--- config.mk ---
export PLATFORM = asap7
export DESIGN_NAME = dmem_port_arbiter
export DESIGN_NICKNAME = d
export VERILOG_FILES = /design/src/rtl/dmem_port_arbiter.sv
export SDC_FILE = /design/constraint.sdc
export NUM_CORES = 1
export LEC_CHECK = 0
export BUFFER_PORTS_ARGS = -buffer_cell BUFx2_ASAP7_75t_R
export CAP_MARGIN = 20
export CORE_MARGIN = 1
export CORE_UTILIZATION = 41
export CORNER = BC
export DETAILED_ROUTE_END_ITERATION = 10
export PLACE_DENSITY = 0.87
export SYNTH_ARGS = -nofsm -noshare
export SYNTH_HDL_FRONTEND = slang
export SYNTH_SLANG_ARGS = --single-unit
export TNS_END_PERCENT = 50
--- constraint.sdc ---
# times in ps, capacitances in fF
create_clock -name clk -period 200 [get_ports clk]
set_input_delay 20 -clock clk [delete_from_list [all_inputs] [get_ports clk]]
set_output_delay 20 -clock clk [all_outputs]
set_load 1 [all_outputs]
--- src/rtl/dmem_port_arbiter.sv ---
// dmem_port_arbiter: shares the single DataMem port between the core MEM
// stage and a DMA/loader master. The core has zero-latency priority; the DMA
// gets bounded-latency bursts. Owner is chosen only by the registered state.
module dmem_port_arbiter #(
    parameter int unsigned DATA_WIDTH = 32,
    parameter int unsigned MAX_WAIT   = 8,
    parameter int unsigned BURST_MAX  = 4
) (
    input  logic                  clk,
    input  logic                  n_rst,
    // core (MEM stage) side
    input  logic                  i_core_MemRead,
    input  logic                  i_core_MemWrite,
    input  logic [2:0]            i_core_Mode,
    input  logic [DATA_WIDTH-1:0] i_core_Addr,
    input  logic [DATA_WIDTH-1:0] i_core_WriteData,
    output logic [DATA_WIDTH-1:0] o_core_MemOut,
    output logic                  o_core_stall,
    // DMA side
    input  logic                  i_dma_req,
    input  logic                  i_dma_we,
    input  logic [2:0]            i_dma_Mode,
    input  logic [DATA_WIDTH-1:0] i_dma_Addr,
    input  logic [DATA_WIDTH-1:0] i_dma_WriteData,
    output logic                  o_dma_gnt,
    output logic [DATA_WIDTH-1:0] o_dma_rdata,
    output logic                  o_dma_rvalid,
    // DataMem side
    output logic                  o_mem_MemRead,
    output logic                  o_mem_MemWrite,
    output logic [2:0]            o_mem_Mode,
    output logic [DATA_WIDTH-1:0] o_mem_Addr,
    output logic [DATA_WIDTH-1:0] o_mem_WriteData,
    input  logic [DATA_WIDTH-1:0] i_mem_MemOut,
    output logic                  o_owner
);

    localparam int unsigned WAIT_W = (MAX_WAIT  > 1) ? $clog2(MAX_WAIT)  : 1;
    localparam int unsigned BEAT_W = (BURST_MAX > 1) ? $clog2(BURST_MAX) : 1;
    localparam logic [WAIT_W-1:0] WAIT_LAST = WAIT_W'(MAX_WAIT - 1);
    localparam logic [BEAT_W-1:0] BEAT_LAST = BEAT_W'(BURST_MAX - 1);

    typedef enum logic {
        S_CORE = 1'b0,
        S_DMA  = 1'b1
    } state_t;

    state_t                state_q, state_d;
    logic [WAIT_W-1:0]     wait_q,  wait_d;
    logic [BEAT_W-1:0]     beat_q,  beat_d;
    logic [DATA_WIDTH-1:0] rdata_q, rdata_d;
    logic                  rvalid_q, rvalid_d;

    logic core_req;
    logic dma_accept;

    assign core_req   = i_core_MemRead | i_core_MemWrite;
    // A beat is accepted only while the DMA owns the port and never in a reset cycle.
    assign dma_accept = (state_q == S_DMA) & i_dma_req & n_rst;

    assign o_owner       = (state_q == S_DMA);
    assign o_core_MemOut = i_mem_MemOut;
    assign o_dma_rdata   = rdata_q;
    assign o_dma_rvalid  = rvalid_q;

    // Memory-side mux and handshakes, selected by registered owner only.
    always_comb begin
        o_mem_MemRead   = i_core_MemRead;
        o_mem_MemWrite  = i_core_MemWrite;
        o_mem_Mode      = i_core_Mode;
        o_mem_Addr      = i_core_Addr;
        o_mem_WriteData = i_core_WriteData;
        o_core_stall    = 1'b0;
        o_dma_gnt       = 1'b0;
        if (state_q == S_DMA) begin
            o_mem_MemRead   = i_dma_req & ~i_dma_we;
            o_mem_MemWrite  = i_dma_req &  i_dma_we;
            o_mem_Mode      = i_dma_Mode;
            o_mem_Addr      = i_dma_Addr;
            o_mem_WriteData = i_dma_WriteData;
            o_dma_gnt       = i_dma_req;
            o_core_stall    = core_req;
        end
        // Reset blocks every memory strobe and handshake regardless of state.
        if (!n_rst) begin
            o_mem_MemRead  = 1'b0;
            o_mem_MemWrite = 1'b0;
            o_dma_gnt      = 1'b0;
            o_core_stall   = 1'b0;
        end
    end

    // Next owner plus starvation (wait) and burst (beat) counters.
    always_comb begin
        state_d = state_q;
        wait_d  = wait_q;
        beat_d  = beat_q;
        if (state_q == S_CORE) begin
            beat_d = '0;
            if (!i_dma_req) begin
                wait_d = '0;
            end else if (!core_req || (wait_q == WAIT_LAST)) begin
                state_d = S_DMA;
                wait_d  = '0;
            end else begin
                // Core busy and DMA waiting below the bound: keep counting.
                wait_d = wait_q + 1'b1;
            end
        end else begin
            wait_d = '0;
            if (!i_dma_req) begin
                state_d = S_CORE;
                beat_d  = '0;
            end else if (core_req) begin
                if (beat_q == BEAT_LAST) begin
                    state_d = S_CORE;
                    beat_d  = '0;
                end else begin
                    beat_d = beat_q + 1'b1;
                end
            end
        end
    end

    // DMA read return: capture memory data on an accepted read beat.
    always_comb begin
        rvalid_d = dma_accept & ~i_dma_we;
        rdata_d  = rvalid_d ? i_mem_MemOut : rdata_q;
    end

    // State, counters and read-return registers with synchronous active-low reset.
    always_ff @(posedge clk) begin
        if (!n_rst) begin
            state_q  <= S_CORE;
            wait_q   <= '0;
            beat_q   <= '0;
            rdata_q  <= '0;
            rvalid_q <= 1'b0;
        end else begin
            state_q  <= state_d;
            wait_q   <= wait_d;
            beat_q   <= beat_d;
            rdata_q  <= rdata_d;
            rvalid_q <= rvalid_d;
        end
    end

endmodule

Word-level counts from Yosys, hierarchy flattened. Cells that the tools add are included.

Register bits after elaboration: 39. Bits of input ports: 172.

Bitwise gates (word level): 9. $add $sub $neg: 2. Equality and inequality tests: 2. Reductions and logical operators: 4. Multiplexer cells: 18.

Operator list (number): 32-bit two-way mux (2); 1-bit two-way mux (14); 1-bit AND (5); 4-bit OR reduction (1); 3-bit by 1-bit adder with 3-bit output (second input constant) (1); 3-bit equality test (second input constant) (1); 3-bit two-way mux (1); 1-bit NOT (3); 3-bit AND reduction (1); 2-bit by 1-bit adder with 2-bit output (second input constant) (1); 2-bit equality test (second input constant) (1); 2-bit two-way mux (1); 1-bit zero test (1); 1-bit logical OR (1); 1-bit bitwise OR (1).

Logic depth before layout (Yosys ltp). Gate-level depths: netlist of run 1.

Depth in word-level cells: 6. Gate-level depth with buffers: 5. Mapped depth without buffers: 3.

Worst setup path after synthesis of run 1. Ideal clock, no wire load.

Kind: flip-flop to output port. From: reg state_q, in the netlist o_owner. To: out o_mem_MemWrite. Data arrival time: 129.1 ps. Slack: 50.9 ps. Stages on the path, launching flop included: 5. Cells stage by stage: DFFHQNx1 INVx1 BUFx2 AND3x1 OA21x2.

Longest elaborated chain between the ends: 2.

Ends and longest elaborated chain: start: declaration (RTL line 48) `state_t state_q, state_d;`; start signal: assignment (RTL line 140) `state_q <= state_d;`; 1-bit two-way mux (RTL line 75) `if (state_q == S_DMA) begin`; 1-bit two-way mux (RTL line 85) `if (!n_rst) begin`; end: declaration (RTL line 30) `output logic o_mem_MemWrite,`.

No other way between the ends.

Worst setup path after layout of run 1.
From: reg state_q, in the netlist o_owner. To: out o_mem_Addr[23].

Longest elaborated chain between the ends: 1.

Ends and longest elaborated chain: 32-bit two-way mux (RTL line 75); end: declaration (RTL line 32) `output logic [DATA_WIDTH-1:0] o_mem_Addr,`.

No other way between the ends.

==> results.json, run 1 <==
{
  "wl_m3_um": 653,
  "grt_pass1_vias": 4437,
  "path_class": "flip-flop to output port",
  "timing.final.ws_setup_ps": -2.42,
  "worst_slew_pin_slew_ps": 91.9,
  "grtUsageTotal": 0.125,
  "highest_layer": "M5",
  "synth_area_per_cell_um2": 0.109,
  "fin_nets": 831,
  "clockRootBuffer": "BUFx2",
  "wl_m2_um": 440,
  "wl_per_cell_um": 2.08,
  "clockBufferDepth": 2,
  "dieArea_um2": 138,
  "rsz0062_at_grt": "yes",
  "clk_latency_ps": 41,
  "p_per_area_mw_per_mm2": 12100,
  "drive_above_1_share": 0.718,
  "ys_types": 24,
  "cts_tree": "done",
  "slew_headroom": 0.713,
  "drt-pass1-iter-count": 4,
  "grt_pass1_wl_mm": 2.22,
  "area_growth_pct": 66.1,
  "postLayoutCoreUtil": 0.707,
  "min_period_ps": 202,
  "drc": 0,
  "hold_viol_final": 0,
  "via_per_inst": 6.22,
  "syn_area_um2": 38.9,
  "max_freq_ghz": 4.94,
  "maxCapViolCount": 0,
  "synth_seq_cells": 39,
  "chipWidth_um": 11.7,
  "ant_nets": 0,
  "initial_utilization": 0.426,
  "synthCells": 357,
  "violations": "setup timing",
  "synth_seq_area_share": 0.292,
  "irDropWorstVdd_mv": 5.26,
  "num_rows": 35,
  "io_buffers": 308,
  "finalSetupViolations": 26,
  "worstSetupStartpointType": "flip-flop",
  "cts.sinks": 39,
  "num_vias": 4544,
  "m4_length_um": 267,
  "p_leak_nw": 45.8,
  "crit_arrival_ps": 182,
  "power.total_uw": 784,
  "end_kind": "output port",
  "synth_nets": 529,
  "hold_class": "input port to flip-flop",
  "initialDrtViolationCount": 70,
  "core_region_area_um2": 91.3,
  "wirelength_mm": 1.52,
  "dp_hpwl_mm": 1.21,
  "h-tree-depth": 2,
  "required_ps": 180,
  "clk_pin_slew_worst_paths_ps": 32,
  "die_h_um": 11.7,
  "critPathMaxFanout": 26,
  "skew_ps": 6.03,
  "cts_buffers": 5,
  "ys_warn_count": 1,
  "n_antenna_cell": 0,
  "finalCritPeriodShare": 1.01,
  "gr-total-overflow": 0,
  "place.gp.congestion": 0.569,
  "status": "finished with violations",
  "slew_viol_final": 0,
  "grt_max_degree": 40,
  "io_pins": 309
}
area by class of cell:
type	instances	area [µm²]
multi-input cells	223	21.5
flip-flops and latches	39	11.4
clock inverters	1	0.321
well taps	70	2.04
clock buffers	7	0.714
repair buffers	355	27.0
fillers	496	26.7
inverters	35	1.63
synth_stat cells (all sizes together):
master / n / area [µm²]
AO21: 99 / 8.66
AND2: 71 / 6.27
BUF: 60 / 4.97
DFFHQN: 39 / 11.4
INV: 35 / 1.53
OA211: 32 / 3.73
AND3: 4 / 0.350
AND5: 2 / 0.233
NOR2: 2 / 0.233
OAI21: 2 / 0.233
OR3: 2 / 0.175
AND4: 1 / 0.102
AO32: 1 / 0.117
NAND2: 1 / 0.146
NAND3: 1 / 0.160
OA21: 1 / 0.102
OR2: 1 / 0.0875
OR4: 1 / 0.102
XNOR2: 1 / 0.160
XOR2: 1 / 0.160
stage by stage:
stage	instances	worst slack [ps]	TNS (ps)	area, µm²	hold slack (ps)
after floorplan	357	50.9	0	38.9	31.1
after global placement	683	33.3	0	59.3	43.4
after detailed placement	683	29.7	0	59.3	43.5
after CTS	726	-0.444	-0.814	63.5	7.59
after global routing	730	-5.75	-249	64.6	7.41
final	730	-2.42	-16.1	64.6	9.10
cells by family after synthesis:
group           share of synthesized area
compound gates                      0.330
buf+inv                             0.167
simple gates                        0.202
flops                               0.292
xor+xnor                          0.00825
timing repair:
action                                  4_1_cts  5_1_grt
setup buffers                                 2        2
cloned                                        1        2
endpoints found under the setup margin       65       68
pin swaps                                     0       11
endpoints found under the hold margin        32        0
hold buffers                                 32        0
gates resized for setup                       9       24
flip-flops by register name (all words and copies together) (netlist names):
signal        count
o_dma_rvalid      1
beat_q            2
wait_q            3
o_owner           1
o_dma_rdata      32
cells in the final DEF (no fill, tap or decap), drive strengths merged, types with 4 or more instances in the layout:
cell type,instances
INV,35
BUF,362
AND2,71
AO21,99
AND3,4
OA211,32
DFFHQN,39
path summary, 6_finish.rpt:
check / start / to / slack [ps] / cells after the start
min reg2reg: wait_q[0]$_SDFF_PP0_ / wait_q[0]$_SDFF_PP0_ / 48 / 1
max reg2reg: o_owner$_SDFF_PN0_ / o_dma_rdata[26]$_SDFFE_PN0P_ / 30 / 4
min: i_core_MemWrite / beat_q[1]$_SDFFE_PN0P_ / 9 / 4
max: o_owner$_SDFF_PN0_ / o_mem_Addr[23] / -2 / 5
metal layers:
metal,vias to the layer above,global-route usage
M6,0,0
M4,155,0.0792
M1,1765,-
M3,460,0.248
M5,0,0.0611
M7,-,0
M2,2164,0.227
where the power goes:
part | switching (mW) | internal (mW) | leakage [nW]
Sequential | 0.00193 | 0.297 | 6.47
Combinational | 0.103 | 0.190 | 38.7
Clock | 0.107 | 0.0849 | 0.627
critical path, stage by stage (launching register included):
cell and delay [ps]:
DFFHQNx2 50, BUFx6f 20, INVx8 9, BUFx12f 16, AO21x1 20, BUFx2 14
No activity file was read; power rests on OpenSTA's default activity.
==> run 2: changes to the inputs <==
ABC_AREA = 1   (was unset)
CORE_UTILIZATION = 46   (was 41)
PLACE_DENSITY = 0.89   (was 0.87)
==> run 2 against run 1 <==
The flow still finishes with violations (setup timing). Clock skew down 2.4 ps. Critical path type unchanged. Total power up 11%. First-iteration DRC count grew 14%.
==> results.json, run 2 <==
{
  "irDropWorstVdd_mv": 4.80,
  "postCtsHoldBufs": 0,
  "hold_viol_final": 0,
  "ys_types": 19,
  "required_ps": 180,
  "critPathBufInv": 2,
  "synth_area_per_cell_um2": 0.115,
  "initial_utilization": 0.471,
  "clk_latency_ps": 39,
  "internal_power_uw": 633,
  "ys_warn_count": 1,
  "synth_seq_cells": 39,
  "synth_async_sr_flop_share": 0,
  "ant_nets": 0,
  "synthCells": 435,
  "synth_nets": 607,
  "syn_area_um2": 50.1,
  "power.total_uw": 872,
  "timing.final.ws_setup_ps": -2.99,
  "largest_register_ffs": 32,
  "finalCritPeriodShare": 1.01,
  "synth_top_area_share": 0.227,
  "dieArea_um2": 155,
  "wl_per_cell_um": 2.01,
  "yosysMostFrequentCell": "INVx1",
  "crit_family": "flip-flops",
  "num_rows": 38,
  "hold_depth": 4,
  "fin_nets": 881,
  "io_buffers": 308,
  "finalSetupViolations": 31,
  "min_period_ps": 203,
  "final_cell_mix": "BUFx2, INVx1, AO21x1, AND2x2, DFFHQNx1",
  "critPathMaxFanout": 37,
  "grt_pass1_wl_mm": 2.33,
  "synth_top_cell_by_area": "DFFHQNx1",
  "p_leak_nw": 47.7,
  "slowest_stage": "DFFHQNx2",
  "area_growth_pct": 47.7,
  "slew_headroom": 0.793,
  "clkPwrFrac": 0.276,
  "rsz0062_at_grt": "yes",
  "nFillCells": 517,
  "core_region_area_um2": 106,
  "synth_seq_area_share": 0.227,
  "wirelength_mm": 1.58,
  "worst_slew_pin_slew_ps": 66.4,
  "status": "finished with violations",
  "clk_pin_slew_worst_paths_ps": 28,
  "max_freq_ghz": 4.93,
  "dp_hpwl_mm": 1.37,
  "h-tree-depth": 2,
  "n_antenna_cell": 0,
  "drt-pass1-iter-count": 4,
  "crit_arrival_ps": 183,
  "cts_tree": "done",
  "slew_viol_final": 0,
  "clockBufferDepth": 2,
  "swShare": 0.274,
  "whs_ps": 5.49,
  "worstSetupStartpointType": "flip-flop",
  "hold_class": "input port to flip-flop",
  "place.gp.congestion": 0.618,
  "layout_commonest_cell": "BUFx2",
  "num_vias": 4779,
  "gr-total-overflow": 0,
  "cts_buffers": 5,
  "ys_top_cells_by_area": "DFFHQNx1, AO31x2, AND2x2, AO21x1, NOR2x2",
  "dp_cells": 771,
  "end_kind": "output port",
  "seqPwrFrac": 0.343,
  "critical-path-max-stage-delay_ps": 58,
  "skew_ps": 3.58,
  "cts.sinks": 39,
  "drive_above_1_share": 0.665,
  "chipWidth_um": 12.4,
  "maxCapViolCount": 0,
  "via_per_inst": 6.08,
  "hp-start": "i_mem_MemOut[15]",
  "reg2reg_from": "o_owner$_SDFF_PN0_",
  "path_cells": "BUFx6f -> AND2x2 -> AO21x1 -> BUFx2",
  "clockRootBuffer": "BUFx2",
  "grt_pass1_vias": 4821,
  "synth_flop_cell": "DFFHQNx1",
  "grtUsageTotal": 0.118,
  "power.share.combinational": 0.381,
  "ff2ff_setup_slack_ps": 21,
  "switching_power_uw": 239,
  "grt_max_degree": 38,
  "p_per_area_mw_per_mm2": 11800,
  "reg2reg_depth": 6,
  "violations": "setup timing",
  "hold_path_end": "o_dma_rdata[15]$_SDFFE_PN0P_",
  "die_h_um": 12.4,
  "initialDrtViolationCount": 80,
  "fin_cells": 786,
  "drc": 0,
  "synth_commonest_cells": "INVx1, AND2x2, AO21x1",
  "io_pins": 309,
  "r2r-end": "o_dma_rdata[1]$_SDFFE_PN0P_",
  "path_class": "flip-flop to output port"
}
run 2: logic make-up after synthesis:
group | Yosys count | share of synthesized area
buffers and inverters | 137 | 0.172
AO/OA/AOI/OAI | 135 | 0.349
AND/OR/NAND/NOR | 123 | 0.249
flip-flops | 39 | 0.227
XOR/XNOR | 1 | 0.00320
run 2: worst max-delay path by stage:
stage / from / end / slack [ps] / depth (start not counted)
after floorplan: o_owner$_SDFF_PN0_ / o_mem_Addr[11] / 58 / 5
after global placement: o_owner$_SDFF_PN0_ / o_dma_rdata[1]$_SDFFE_PN0P_ / 40 / 5
after CTS: o_owner$_SDFF_PN0_ / o_mem_WriteData[17] / -2 / 4
final: o_owner$_SDFF_PN0_ / o_mem_WriteData[22] / -3 / 4
after detailed placement: o_owner$_SDFF_PN0_ / o_dma_rdata[4]$_SDFFE_PN0P_ / 38 / 5
after global routing: o_owner$_SDFF_PN0_ / o_mem_WriteData[21] / -9 / 4
run 2: repair_timing:
item	in CTS	in global routing
cloned	0	2
resized for setup	2	27
pin swaps	1	4
endpoints found under the setup margin	55	68
setup buffers	2	3
run 2: layout make-up:
cell class                      instances  area [µm²]  area share
Clock buffer                            8        1.11      0.0150
Inverter                               74        3.31      0.0447
Multi-Input combinational cell        259        30.4       0.411
Sequential cell                        39        11.4       0.154
Tap cell                               76        2.22      0.0299
Timing Repair Buffer                  330        25.6       0.346
run 2: per-layer routing:
layer	part of all wire	wire length, µm	GRT usage
M3	0.43	687	0.228
M7	0	0	0
M2	0.32	499	0.228
M6	0	0	0
M4	0.17	274	0.0763
M5	0.077	122	0.0482
run 2: power groups by stage:
stage / clock, mW / sequential [mW] / combinational (mW)
2_1_floorplan: 0 / 0.310 / 0.183
3_3_place_gp: 0 / 0.311 / 0.319
3_5_place_dp: 0 / 0.311 / 0.323
4_1_cts: 0.243 / 0.299 / 0.324
5_1_grt: 0.251 / 0.300 / 0.346
6_report: 0.240 / 0.299 / 0.332
run 2: tightest hold or removal path, cell delays in order:
cell and delay (ps):
BUFx2 12, INVx1 6, AO31x2 16, NOR2x2 5
run 2: stage by stage:
| step | setup slack (ps) | util | setup TNS, ps | instance area [µm²] |
|---|---|---|---|---|
| 6_report | -2.99 | 0.696 | -54.3 | 74.1 |
| 5_1_grt | -8.80 | 0.696 | -357 | 74.1 |
| 4_1_cts | -2.29 | 0.682 | -23.0 | 72.6 |
| 3_5_place_dp | 37.8 | 0.670 | 0 | 71.3 |
| 3_3_place_gp | 39.7 | 0.670 | 0 | 71.3 |
| 2_1_floorplan | 58.5 | - | 0 | 50.1 |
